==> config.mk <==
export PLATFORM = asap7
export DESIGN_NAME = switch_cfg_reg_bank
export DESIGN_NICKNAME = d
export VERILOG_FILES = /design/src/rtl/switch_cfg_reg_bank.sv
export SDC_FILE = /design/constraint.sdc
export NUM_CORES = 1
export LEC_CHECK = 0
export BUFFER_PORTS_ARGS = -buffer_cell BUFx3_ASAP7_75t_R
export CAP_MARGIN = 20
export CORE_UTILIZATION = 30
export CORNER = TC
export DETAILED_ROUTE_END_ITERATION = 12
export PLACE_DENSITY = 0.54
export SYNTH_ARGS = -nofsm -noshare
export SYNTH_HDL_FRONTEND = slang
export SYNTH_SLANG_ARGS = --single-unit
==> constraint.sdc <==
# times in ps, capacitances in fF
create_clock -name clk -period 935 [get_ports clk]
set_input_delay 140.25 -clock clk [delete_from_list [all_inputs] [get_ports clk]]
set_output_delay 140.25 -clock clk [all_outputs]
set_load 3 [all_outputs]
==> src/rtl/switch_cfg_reg_bank.sv <==
//==============================================================================
// Module      : switch_cfg_reg_bank
// Description : Configuration register bank for the chiplet switch. Holds the
//               per-outport dateline bits and the route lookup table, serves
//               round-robin arbitrated read/write requests from NUM_BUFFERS
//               ingress channels (one per cycle) and returns a registered
//               response with error status.
//               Optional build macro SWITCH_CFG_REG_BANK_LOCK_EN adds a sticky
//               write lock in control register bit 1.
// Revision    : 1.0 - initial release
//==============================================================================
`default_nettype none

module switch_cfg_reg_bank #(
   parameter  int NUM_BUFFERS  = 4,
   parameter  int NUM_OUTPORTS = 4,
   parameter  int TOTAL_NODES  = 8,
   parameter  int TABLE_SIZE   = 8,
   parameter  int DATA_W       = 32,
   localparam int NODE_W       = $clog2(TOTAL_NODES),
   localparam int PORT_W       = $clog2(NUM_OUTPORTS),
   localparam int ADDR_W       = $clog2(TABLE_SIZE + 2),
   localparam int CH_W         = $clog2(NUM_BUFFERS)
) (
   input  logic                          clk,
   input  logic                          n_rst,
   input  logic [NUM_BUFFERS-1:0]        cfg_valid,
   input  logic [NUM_BUFFERS-1:0]        cfg_we,
   input  logic [NUM_BUFFERS*ADDR_W-1:0] cfg_addr,
   input  logic [NUM_BUFFERS*DATA_W-1:0] cfg_wdata,
   output logic [NUM_BUFFERS-1:0]        cfg_ready,
   output logic                          rsp_valid,
   output logic [CH_W-1:0]               rsp_chan,
   output logic                          rsp_err,
   output logic [DATA_W-1:0]             rsp_rdata,
   input  logic                          rsp_ready,
   output logic [NUM_OUTPORTS-1:0]       dateline,
   output logic [TABLE_SIZE-1:0]         lut_valid,
   output logic [TABLE_SIZE*NODE_W-1:0]  lut_node,
   output logic [TABLE_SIZE*PORT_W-1:0]  lut_port
);

   localparam int LUT_IW  = (TABLE_SIZE > 1) ? $clog2(TABLE_SIZE) : 1;
   localparam int NODE_CW = NODE_W + 1;
   localparam int PORT_CW = PORT_W + 1;

   localparam logic [ADDR_W-1:0]  C_ADDR_LUT_LAST = ADDR_W'(TABLE_SIZE);
   localparam logic [ADDR_W-1:0]  C_ADDR_CTRL     = ADDR_W'(TABLE_SIZE + 1);
   localparam logic [NODE_CW-1:0] C_NODE_LIMIT    = NODE_CW'(TOTAL_NODES);
   localparam logic [PORT_CW-1:0] C_PORT_LIMIT    = PORT_CW'(NUM_OUTPORTS);
   localparam logic [CH_W-1:0]    C_LAST_CH       = CH_W'(NUM_BUFFERS - 1);

   logic [CH_W-1:0]         r_ptr;
   logic                    r_rsp_valid;
   logic [CH_W-1:0]         r_rsp_chan;
   logic                    r_rsp_err;
   logic [DATA_W-1:0]       r_rsp_rdata;
   logic [NUM_OUTPORTS-1:0] r_dateline;
   logic [TABLE_SIZE-1:0]   r_lut_valid;
   logic [NODE_W-1:0]       r_lut_node [TABLE_SIZE];
   logic [PORT_W-1:0]       r_lut_port [TABLE_SIZE];

   logic                    w_gnt_found;
   logic [CH_W-1:0]         w_gnt_idx;
   logic [CH_W-1:0]         w_cand;
   logic                    w_can_accept;
   logic                    w_accept;
   logic                    w_sel_we;
   logic [ADDR_W-1:0]       w_sel_addr;
   logic [DATA_W-1:0]       w_sel_wdata;
   logic [LUT_IW-1:0]       w_lut_idx;
   logic [NODE_W-1:0]       w_wnode;
   logic [PORT_W-1:0]       w_wport;
   logic                    w_wvld;
   logic                    w_is_dl;
   logic                    w_is_lut;
   logic                    w_is_ctrl;
   logic                    w_bad_addr;
   logic                    w_lut_bad;
   logic                    w_locked;
   logic                    w_err;
   logic                    w_do_write;
   logic [DATA_W-1:0]       w_rdata;
   logic                    w_unused;

   // Round-robin search starting at the pointer, wrapping upward; idle channels cost nothing
   always_comb begin
      w_gnt_found = 1'b0;
      w_gnt_idx   = '0;
      w_cand      = '0;
      for (int k = 0; k < NUM_BUFFERS; k++) begin
         w_cand = CH_W'((int'(r_ptr) + k) % NUM_BUFFERS);
         if (!w_gnt_found && cfg_valid[w_cand]) begin
            w_gnt_found = 1'b1;
            w_gnt_idx   = w_cand;
         end
      end
   end

   // Accept depends only on the response register and rsp_ready, never on cfg_valid
   assign w_can_accept = !r_rsp_valid || rsp_ready;
   assign w_accept     = w_can_accept && w_gnt_found;

   // One-hot ready for the granted channel and mux of its request fields
   always_comb begin
      cfg_ready   = '0;
      w_sel_we    = 1'b0;
      w_sel_addr  = '0;
      w_sel_wdata = '0;
      if (w_accept) cfg_ready[w_gnt_idx] = 1'b1;
      for (int i = 0; i < NUM_BUFFERS; i++) begin
         if (w_gnt_idx == CH_W'(i)) begin
            w_sel_we    = cfg_we[i];
            w_sel_addr  = cfg_addr[i*ADDR_W +: ADDR_W];
            w_sel_wdata = cfg_wdata[i*DATA_W +: DATA_W];
         end
      end
   end

   assign w_lut_idx  = LUT_IW'(w_sel_addr - 1'b1);
   assign w_wnode    = w_sel_wdata[NODE_W-1:0];
   assign w_wport    = w_sel_wdata[NODE_W+PORT_W-1:NODE_W];
   assign w_wvld     = w_sel_wdata[DATA_W-1];
   assign w_is_dl    = (w_sel_addr == '0);
   assign w_is_lut   = (w_sel_addr != '0) && (w_sel_addr <= C_ADDR_LUT_LAST);
   assign w_is_ctrl  = (w_sel_addr == C_ADDR_CTRL);
   assign w_bad_addr = (w_sel_addr > C_ADDR_CTRL);
   // A valid entry must point at a real outport and a real node
   assign w_lut_bad  = w_wvld && (({1'b0, w_wport} >= C_PORT_LIMIT) ||
                                  ({1'b0, w_wnode} >= C_NODE_LIMIT));
   assign w_err      = w_bad_addr || (w_sel_we && (w_locked || (w_is_lut && w_lut_bad)));
   assign w_do_write = w_accept && w_sel_we && !w_err;
   assign w_unused   = &{1'b0, w_sel_wdata};

`ifdef SWITCH_CFG_REG_BANK_LOCK_EN
   logic r_lock;

   // Sticky write lock, cleared only by reset
   always_ff @(posedge clk or negedge n_rst) begin
      if (!n_rst)                                        r_lock <= 1'b0;
      else if (w_do_write && w_is_ctrl && w_sel_wdata[1]) r_lock <= 1'b1;
   end

   assign w_locked = r_lock;
`else
   assign w_locked = 1'b0;
`endif

   // Readback of the addressed register with unused bits forced to zero
   always_comb begin
      w_rdata = '0;
      if (w_is_dl) begin
         w_rdata[NUM_OUTPORTS-1:0] = r_dateline;
      end else if (w_is_lut) begin
         w_rdata[DATA_W-1]                 = r_lut_valid[w_lut_idx];
         w_rdata[NODE_W+PORT_W-1:NODE_W]   = r_lut_port[w_lut_idx];
         w_rdata[NODE_W-1:0]               = r_lut_node[w_lut_idx];
      end
`ifdef SWITCH_CFG_REG_BANK_LOCK_EN
      if (w_is_ctrl) w_rdata[1] = r_lock;
`endif
   end

   // Configuration state: writes land on the accepting edge
   always_ff @(posedge clk or negedge n_rst) begin
      if (!n_rst) begin
         r_dateline  <= '0;
         r_lut_valid <= '0;
         for (int e = 0; e < TABLE_SIZE; e++) begin
            r_lut_node[e] <= '0;
            r_lut_port[e] <= '0;
         end
      end else if (w_do_write) begin
         if (w_is_dl) r_dateline <= w_sel_wdata[NUM_OUTPORTS-1:0];
         if (w_is_lut) begin
            r_lut_valid[w_lut_idx] <= w_wvld;
            r_lut_node[w_lut_idx]  <= w_wnode;
            r_lut_port[w_lut_idx]  <= w_wport;
         end
         if (w_is_ctrl && w_sel_wdata[0]) begin
            r_lut_valid <= '0;
            r_dateline  <= '0;
         end
      end
   end

   // Response register and round-robin pointer; a new accept may replace a consumed response
   always_ff @(posedge clk or negedge n_rst) begin
      if (!n_rst) begin
         r_ptr       <= '0;
         r_rsp_valid <= 1'b0;
         r_rsp_chan  <= '0;
         r_rsp_err   <= 1'b0;
         r_rsp_rdata <= '0;
      end else if (w_accept) begin
         r_ptr       <= (w_gnt_idx == C_LAST_CH) ? '0 : w_gnt_idx + 1'b1;
         r_rsp_valid <= 1'b1;
         r_rsp_chan  <= w_gnt_idx;
         r_rsp_err   <= w_err;
         r_rsp_rdata <= (w_sel_we || w_err) ? '0 : w_rdata;
      end else if (rsp_ready) begin
         r_rsp_valid <= 1'b0;
      end
   end

   assign rsp_valid = r_rsp_valid;
   assign rsp_chan  = r_rsp_chan;
   assign rsp_err   = r_rsp_err;
   assign rsp_rdata = r_rsp_rdata;
   assign dateline  = r_dateline;
   assign lut_valid = r_lut_valid;

   generate
      for (genvar g = 0; g < TABLE_SIZE; g++) begin : g_lut_out
         assign lut_node[g*NODE_W +: NODE_W] = r_lut_node[g];
         assign lut_port[g*PORT_W +: PORT_W] = r_lut_port[g];
      end
   endgenerate

endmodule

`default_nettype wire

Yosys cells after proc, flatten, opt, wreduce, memory -nomap -nowiden
Cells that the tools add are included.

word-level totals
  flip-flop bits (word level) = 90
  logic and storage cells = 133

operators by class
  add/subtract/negate cells = 5
  $lt $le $gt $ge = 12
  equal/unequal tests = 4
  multiplexer cells = 61
  bitwise logic cells = 1
  reduce and logical (&&, ||, !) cells = 27

operators by type and width
  kind                 number
  $mux 32              5
  $mux 4               8
  $bwmux 24            1
  $mux 1               20
  $bwmux 16            1
  $mux 2               8
  $mux 8               2
  $lt 2x3->1 const B   5
  $logic_and 1x1->1    11
  $bmux 3 s3           1
  $demux 3 s3          1
  $mux 3               3
  $bmux 1 s2           4
  $bwmux 8             1
  $bmux 2 s3           1
  $demux 2 s3          1
  $reduce_and 2->1     3
  $reduce_bool 2->1    3
  $logic_not 1->1      5
  $mux 5               1
  $add 2x1->2 const B  2
  $add 2x2->2 const B  2
  $eq 2x2->1 const B   2
  $eq 4x4->1 const B   1
  other kinds (17)     18

Depth between registers and ports, before layout
  depth in word-level cells = 25
  depth in mapped cells = 13
  mapped depth without buffers = 9

Worst setup path after synthesis
Ideal clock, no wire load.

  kind = input to register
  start = input cfg_valid[3]
  end = register r_lut_node (netlist bit lut_node[0])
  library setup time = 26.9 ps
  arrival = 481.5 ps
  required time = 908.1 ps
  path slack = 426.6 ps
  cell stages on the path = 10
  path buffers = 1
  cells stage by stage = INVx1 -> AND4x1 -> OA31x2 -> OAI21x1 -> AND4x1 -> OA211x2 -> OR4x1 -> BUFx2 -> OR3x1 -> OAI21x1

on the way
  word-level cells in the longest chain between the ends = 24
  elaborated cells on any way between the ends = 55
  those cells by class = add/sub (1); order compare (4); eq/ne (3); mux (31); bitwise (1); reduce/logical (15)

ends and longest elaborated chain
  element                                                                line  text
  start, declared                                                        27    input logic [NUM_BUFFERS-1:0] cfg_valid,
  $bmux 1 s2                                                             93    if (!w_gnt_found && cfg_valid[w_cand]) begin
  $mux 1 (not written as such)                                           93
  $mux 1                                                                 93
  $logic_not 1->1                                                        93
  $logic_and 1x1->1                                                      93
  $mux 1                                                                 93
  $logic_not 1->1                                                        93
  $logic_and 1x1->1                                                      93
  [5 not listed]                                                         --
  $mux 4 (4 in a row)                                                    112   if (w_gnt_idx == CH_W'(i)) begin
  $sub 3x1->3                                                            120   assign w_lut_idx = LUT_IW'(w_sel_addr - 1'b1);
  $not 3->4 (not written as such)                                        177   r_lut_node[w_lut_idx] <= w_wnode;
  $ge 4x4->1 (not written as such) / $lt 4x1->1 (equally long branches)  177
  $logic_and 1x1->1 (not written as such)                                177
  $mux 3 (not written as such)                                           177
  $demux 3 s3                                                            177
  $bwmux 24                                                              177
  end signal, assigned by index                                          177
  end, declared                                                          60    logic [NODE_W-1:0] r_lut_node [TABLE_SIZE];

Several ways; a longest one is shown, not always the timed one. The select of a mux whose other input is x is not followed.
A chain may end at the register's enable or synchronous reset.

Final worst setup path
  start = input cfg_valid[3]
  end = register r_lut_node (netlist bit lut_node[5])

Same word-level chain as after synthesis.

==> summary.md <==
| Metric | Value |
|---|---|
| Hold Crit Depth | `1` |
| Tightest Hold Check Type | `reg -> reg` |
| Synthesis-to-finish area growth | `22.48%` |
| Initial Util | `30.63%` |
| Max_cap viols | `0` |
| Pins Over Slew Limit | `0` |
| CORE AREA | `214.9 µm²` |
| Overflow after GRT | `0` |
| Status | `completed` |
| Static leakage | `57.61 nW` |
| Global placement routability congestion | `0.5670` |
| Seq. cell area | `24.26 µm²` |
| CTS tree | `done` |
| CP max FO | `29` |
| CTS Root Cell | `BUFx4` |
| Ports | `247` |
| M4 Usage GRT | `2.100%` |
| Layout Cells excl Fill | `799` |
| Pin count of the biggest net entering global routing | `65` |
| RR Endpoint | `lut_node[5]` |
| Share of layout cells above drive strength 1 | `36.32%` |
| Number of global-route vias before repair | `5149` |
| Most common cell after layout, fill and taps aside | `BUFx3` |
| RSZ-0062 raised after global routing | `no` |
| Post-CTS setup buffer count | `0` |
| Dpl hpwl | `1.454 mm` |
| Initial DRC count | `124` |
| WS Path Type | `in -> reg` |
| Die width | `16.81 µm` |
| Synth cell types | `36` |
| Slew @ Worst Pin | `225.6 ps` |
| Ys Warns | `1` |
| PnR worst setup slack | `285.2 ps` |
| Dpl ws | `220.8 ps` |
| Setup TNS Final | `0 ps` |
| Crit path required time | `991 ps` |
| Iteration count of the initial detailed-routing pass | `4` |
| Clk Latency, worst-skew pair | `63 ps` |
| P per Cell Area | `6916 nW/µm²` |
| Final min period | `649.8 ps` |
| Wirelength per Cell | `2.339 µm` |
| Nets | `841` |
| Critical Path Start | `cfg_valid[3]` |
| Max Root-Sink Buffers | `2` |
| Hold-fix buffers, CTS | `0` |
| Synthesized area per cell | `0.1259 µm²` |
| Post-Syn Area | `65.84 µm²` |
| Vert. Die Dim | `16.81 µm` |
| Util after Layout | `37.52%` |
| Crit start category | `input pin` |
| Fillers | `1138` |
| Mapped Cells | `523` |
| Footprint of the multi-input gates | `33.81 µm²` |
| Final antenna-violating net count | `0` |
| # clock sinks | `64` |
| Final hold vios | `0` |
| First-pass GRT wire length | `2.783 mm` |
| Register area share after synthesis | `36.85%` |
| Clock buffers created by TritonCTS | `9` |
| M2 capacity usage during global routing | `17.55%` |
| Via density per instance | `6.952` |
| Setup Viol. Count Final | `0` |
| Rows | `54` |
| M3 usage | `15.44%` |
| Worst Reg-to-Reg Cells | `9` |
| R2R setup slack | `286 ps` |
| Antenna cells | `0` |
| Total GRT Usage | `7.936%` |
| Slew Limit Headroom | `29.49%` |
| # port buffers | `116` |
| Worst Skew | `3.547 ps` |
| Peak VDD IR | `0.001245 V` |
| Die area | `282.7 µm²` |
| Drt total wl | `1.869 mm` |
| CP arrival | `706 ps` |
| Residual DRC | `0` |
| Fmax | `1539 MHz` |
| Worst r2r src | `r_ptr[1]` |
| Critical Path End Type | `register` |
| H-tree Lvls | `3` |
| Vias | `5555` |
| Post-CTS sizing | `0` |
| Most frequent cells in the layout | `BUFx3 (117), INVx1 (82), DFFASRHQNx1 (64), TIEHIx1 (64)` |
| Most used routing layer | `M2` |
| Inst Count DP | `783` |
| Clock-pin slew of the registers on the worst-case setup and hold paths | `21 ps` |
| Hold Slack | `55.81 ps` |
| Final period utilization | `69.49%` |
| Post-synthesis register bit count | `64` |
| Crit path capture | `lut_node[5]` |
[cell usage after synthesis (all sizes together)]
master | count | area [µm²]
AO222 | 3 | 0.5249
OR5 | 1 | 0.1166
AO32 | 6 | 0.6998
NOR2 | 14 | 1.341
NAND2 | 21 | 1.837
OA211 | 33 | 3.849
AND3 | 20 | 1.764
OR3 | 45 | 3.937
AND2 | 34 | 2.974
BUF | 53 | 4.097
AOI221 | 2 | 0.4082
AOI21 | 3 | 0.3499
OR4 | 8 | 0.8165
DFFASRHQN | 64 | 24.26
AO22 | 3 | 0.3937
NAND3 | 5 | 0.8019
AO221 | 5 | 0.7290
AND4 | 4 | 0.4082
OA31 | 8 | 1.750
INV | 82 | 3.587
OAI21 | 20 | 2.333
AO21 | 45 | 3.937
AO31 | 1 | 0.2333
TIEHI | 1 | 0.04374
OA22 | 1 | 0.1458
OAI22 | 1 | 0.1458
XNOR2 | 3 | 0.4811
AOI211 | 1 | 0.1750
NOR3 | 3 | 0.4811
TIELO | 1 | 0.04374
OA21 | 26 | 2.654
OR2 | 6 | 0.5249
[metrics by stage]
step	total power, mW	instance area [µm²]
floorplan	0.4149	69.69
global placement	0.5000	78.98
detailed placement	0.5024	78.98
CTS	0.5598	80.64
global route	0.5793	80.64
finish	0.5577	80.64
[worst min path at each step]
stage / start / end
after floorplan: dateline[1] / dateline[1]
after global placement: lut_node[1] / lut_node[1]
after detailed placement: lut_node[1] / lut_node[1]
after CTS: lut_node[1] / lut_node[1]
after global routing: lut_node[1] / lut_node[1]
final: lut_node[1] / lut_node[1]
[sequential cells by signal, summed over array words and instances, names as in the netlist]
signal / count
lut_node: 24
lut_port: 16
lut_valid: 8
rsp_rdata: 6
dateline: 4
r_ptr: 2
rsp_chan: 2
rsp_err: 1
rsp_valid: 1
[cells by family after synthesis]
logic type	share of synthesized area [%]
buffers and inverters	11.67
xor gates and xnor gates	0.7307
AOI/OAI and AO/OA	27.83
and+or+nand+nor	22.79
other	0.1329
DFF	36.85
[critical path, cell delays in order]
cell and delay, ps:
BUFx3 16, INVx1 23, OA21x2 32, AO221x1 108, OAI21x1 50, NAND2x1 75
OA211x2 57, OR4x1 88, NOR2x1 64, OA21x2 40
[power breakdown]
part / switching [mW] / total [mW] / internal, mW
logic: 0.204 / 0.361 / 0.156
registers: 0.0168 / 0.139 / 0.122
clock network: 0.0293 / 0.0585 / 0.0292
total: 0.250 / 0.558 / 0.307
[metal layers]
| layer | up-vias | wire length (µm) | share of wire, % |
|---|---|---|---|
| M7 | - | 0 | 0 |
| M6 | 0 | 0 | 0 |
| M5 | 0 | 123 | 6.6 |
| M4 | 117 | 154 | 8.2 |
| M3 | 356 | 896 | 48 |
| M2 | 3070 | 696 | 37 |
| M1 | 2012 | - | - |
[area by class of cell]
| cell class | count | area share [%] |
|---|---|---|
| Clock buffer | 14 | 1.880 |
| Clock inverter | 2 | 0.1808 |
| Inverter | 82 | 4.448 |
| Multi-Input combinational cell | 322 | 41.93 |
| Sequential cell | 64 | 30.08 |
| Tap cell | 108 | 3.905 |
| Tie cell | 90 | 4.882 |
| Timing Repair Buffer | 117 | 12.69 |
No activity file was read; power rests on OpenSTA's default activity.
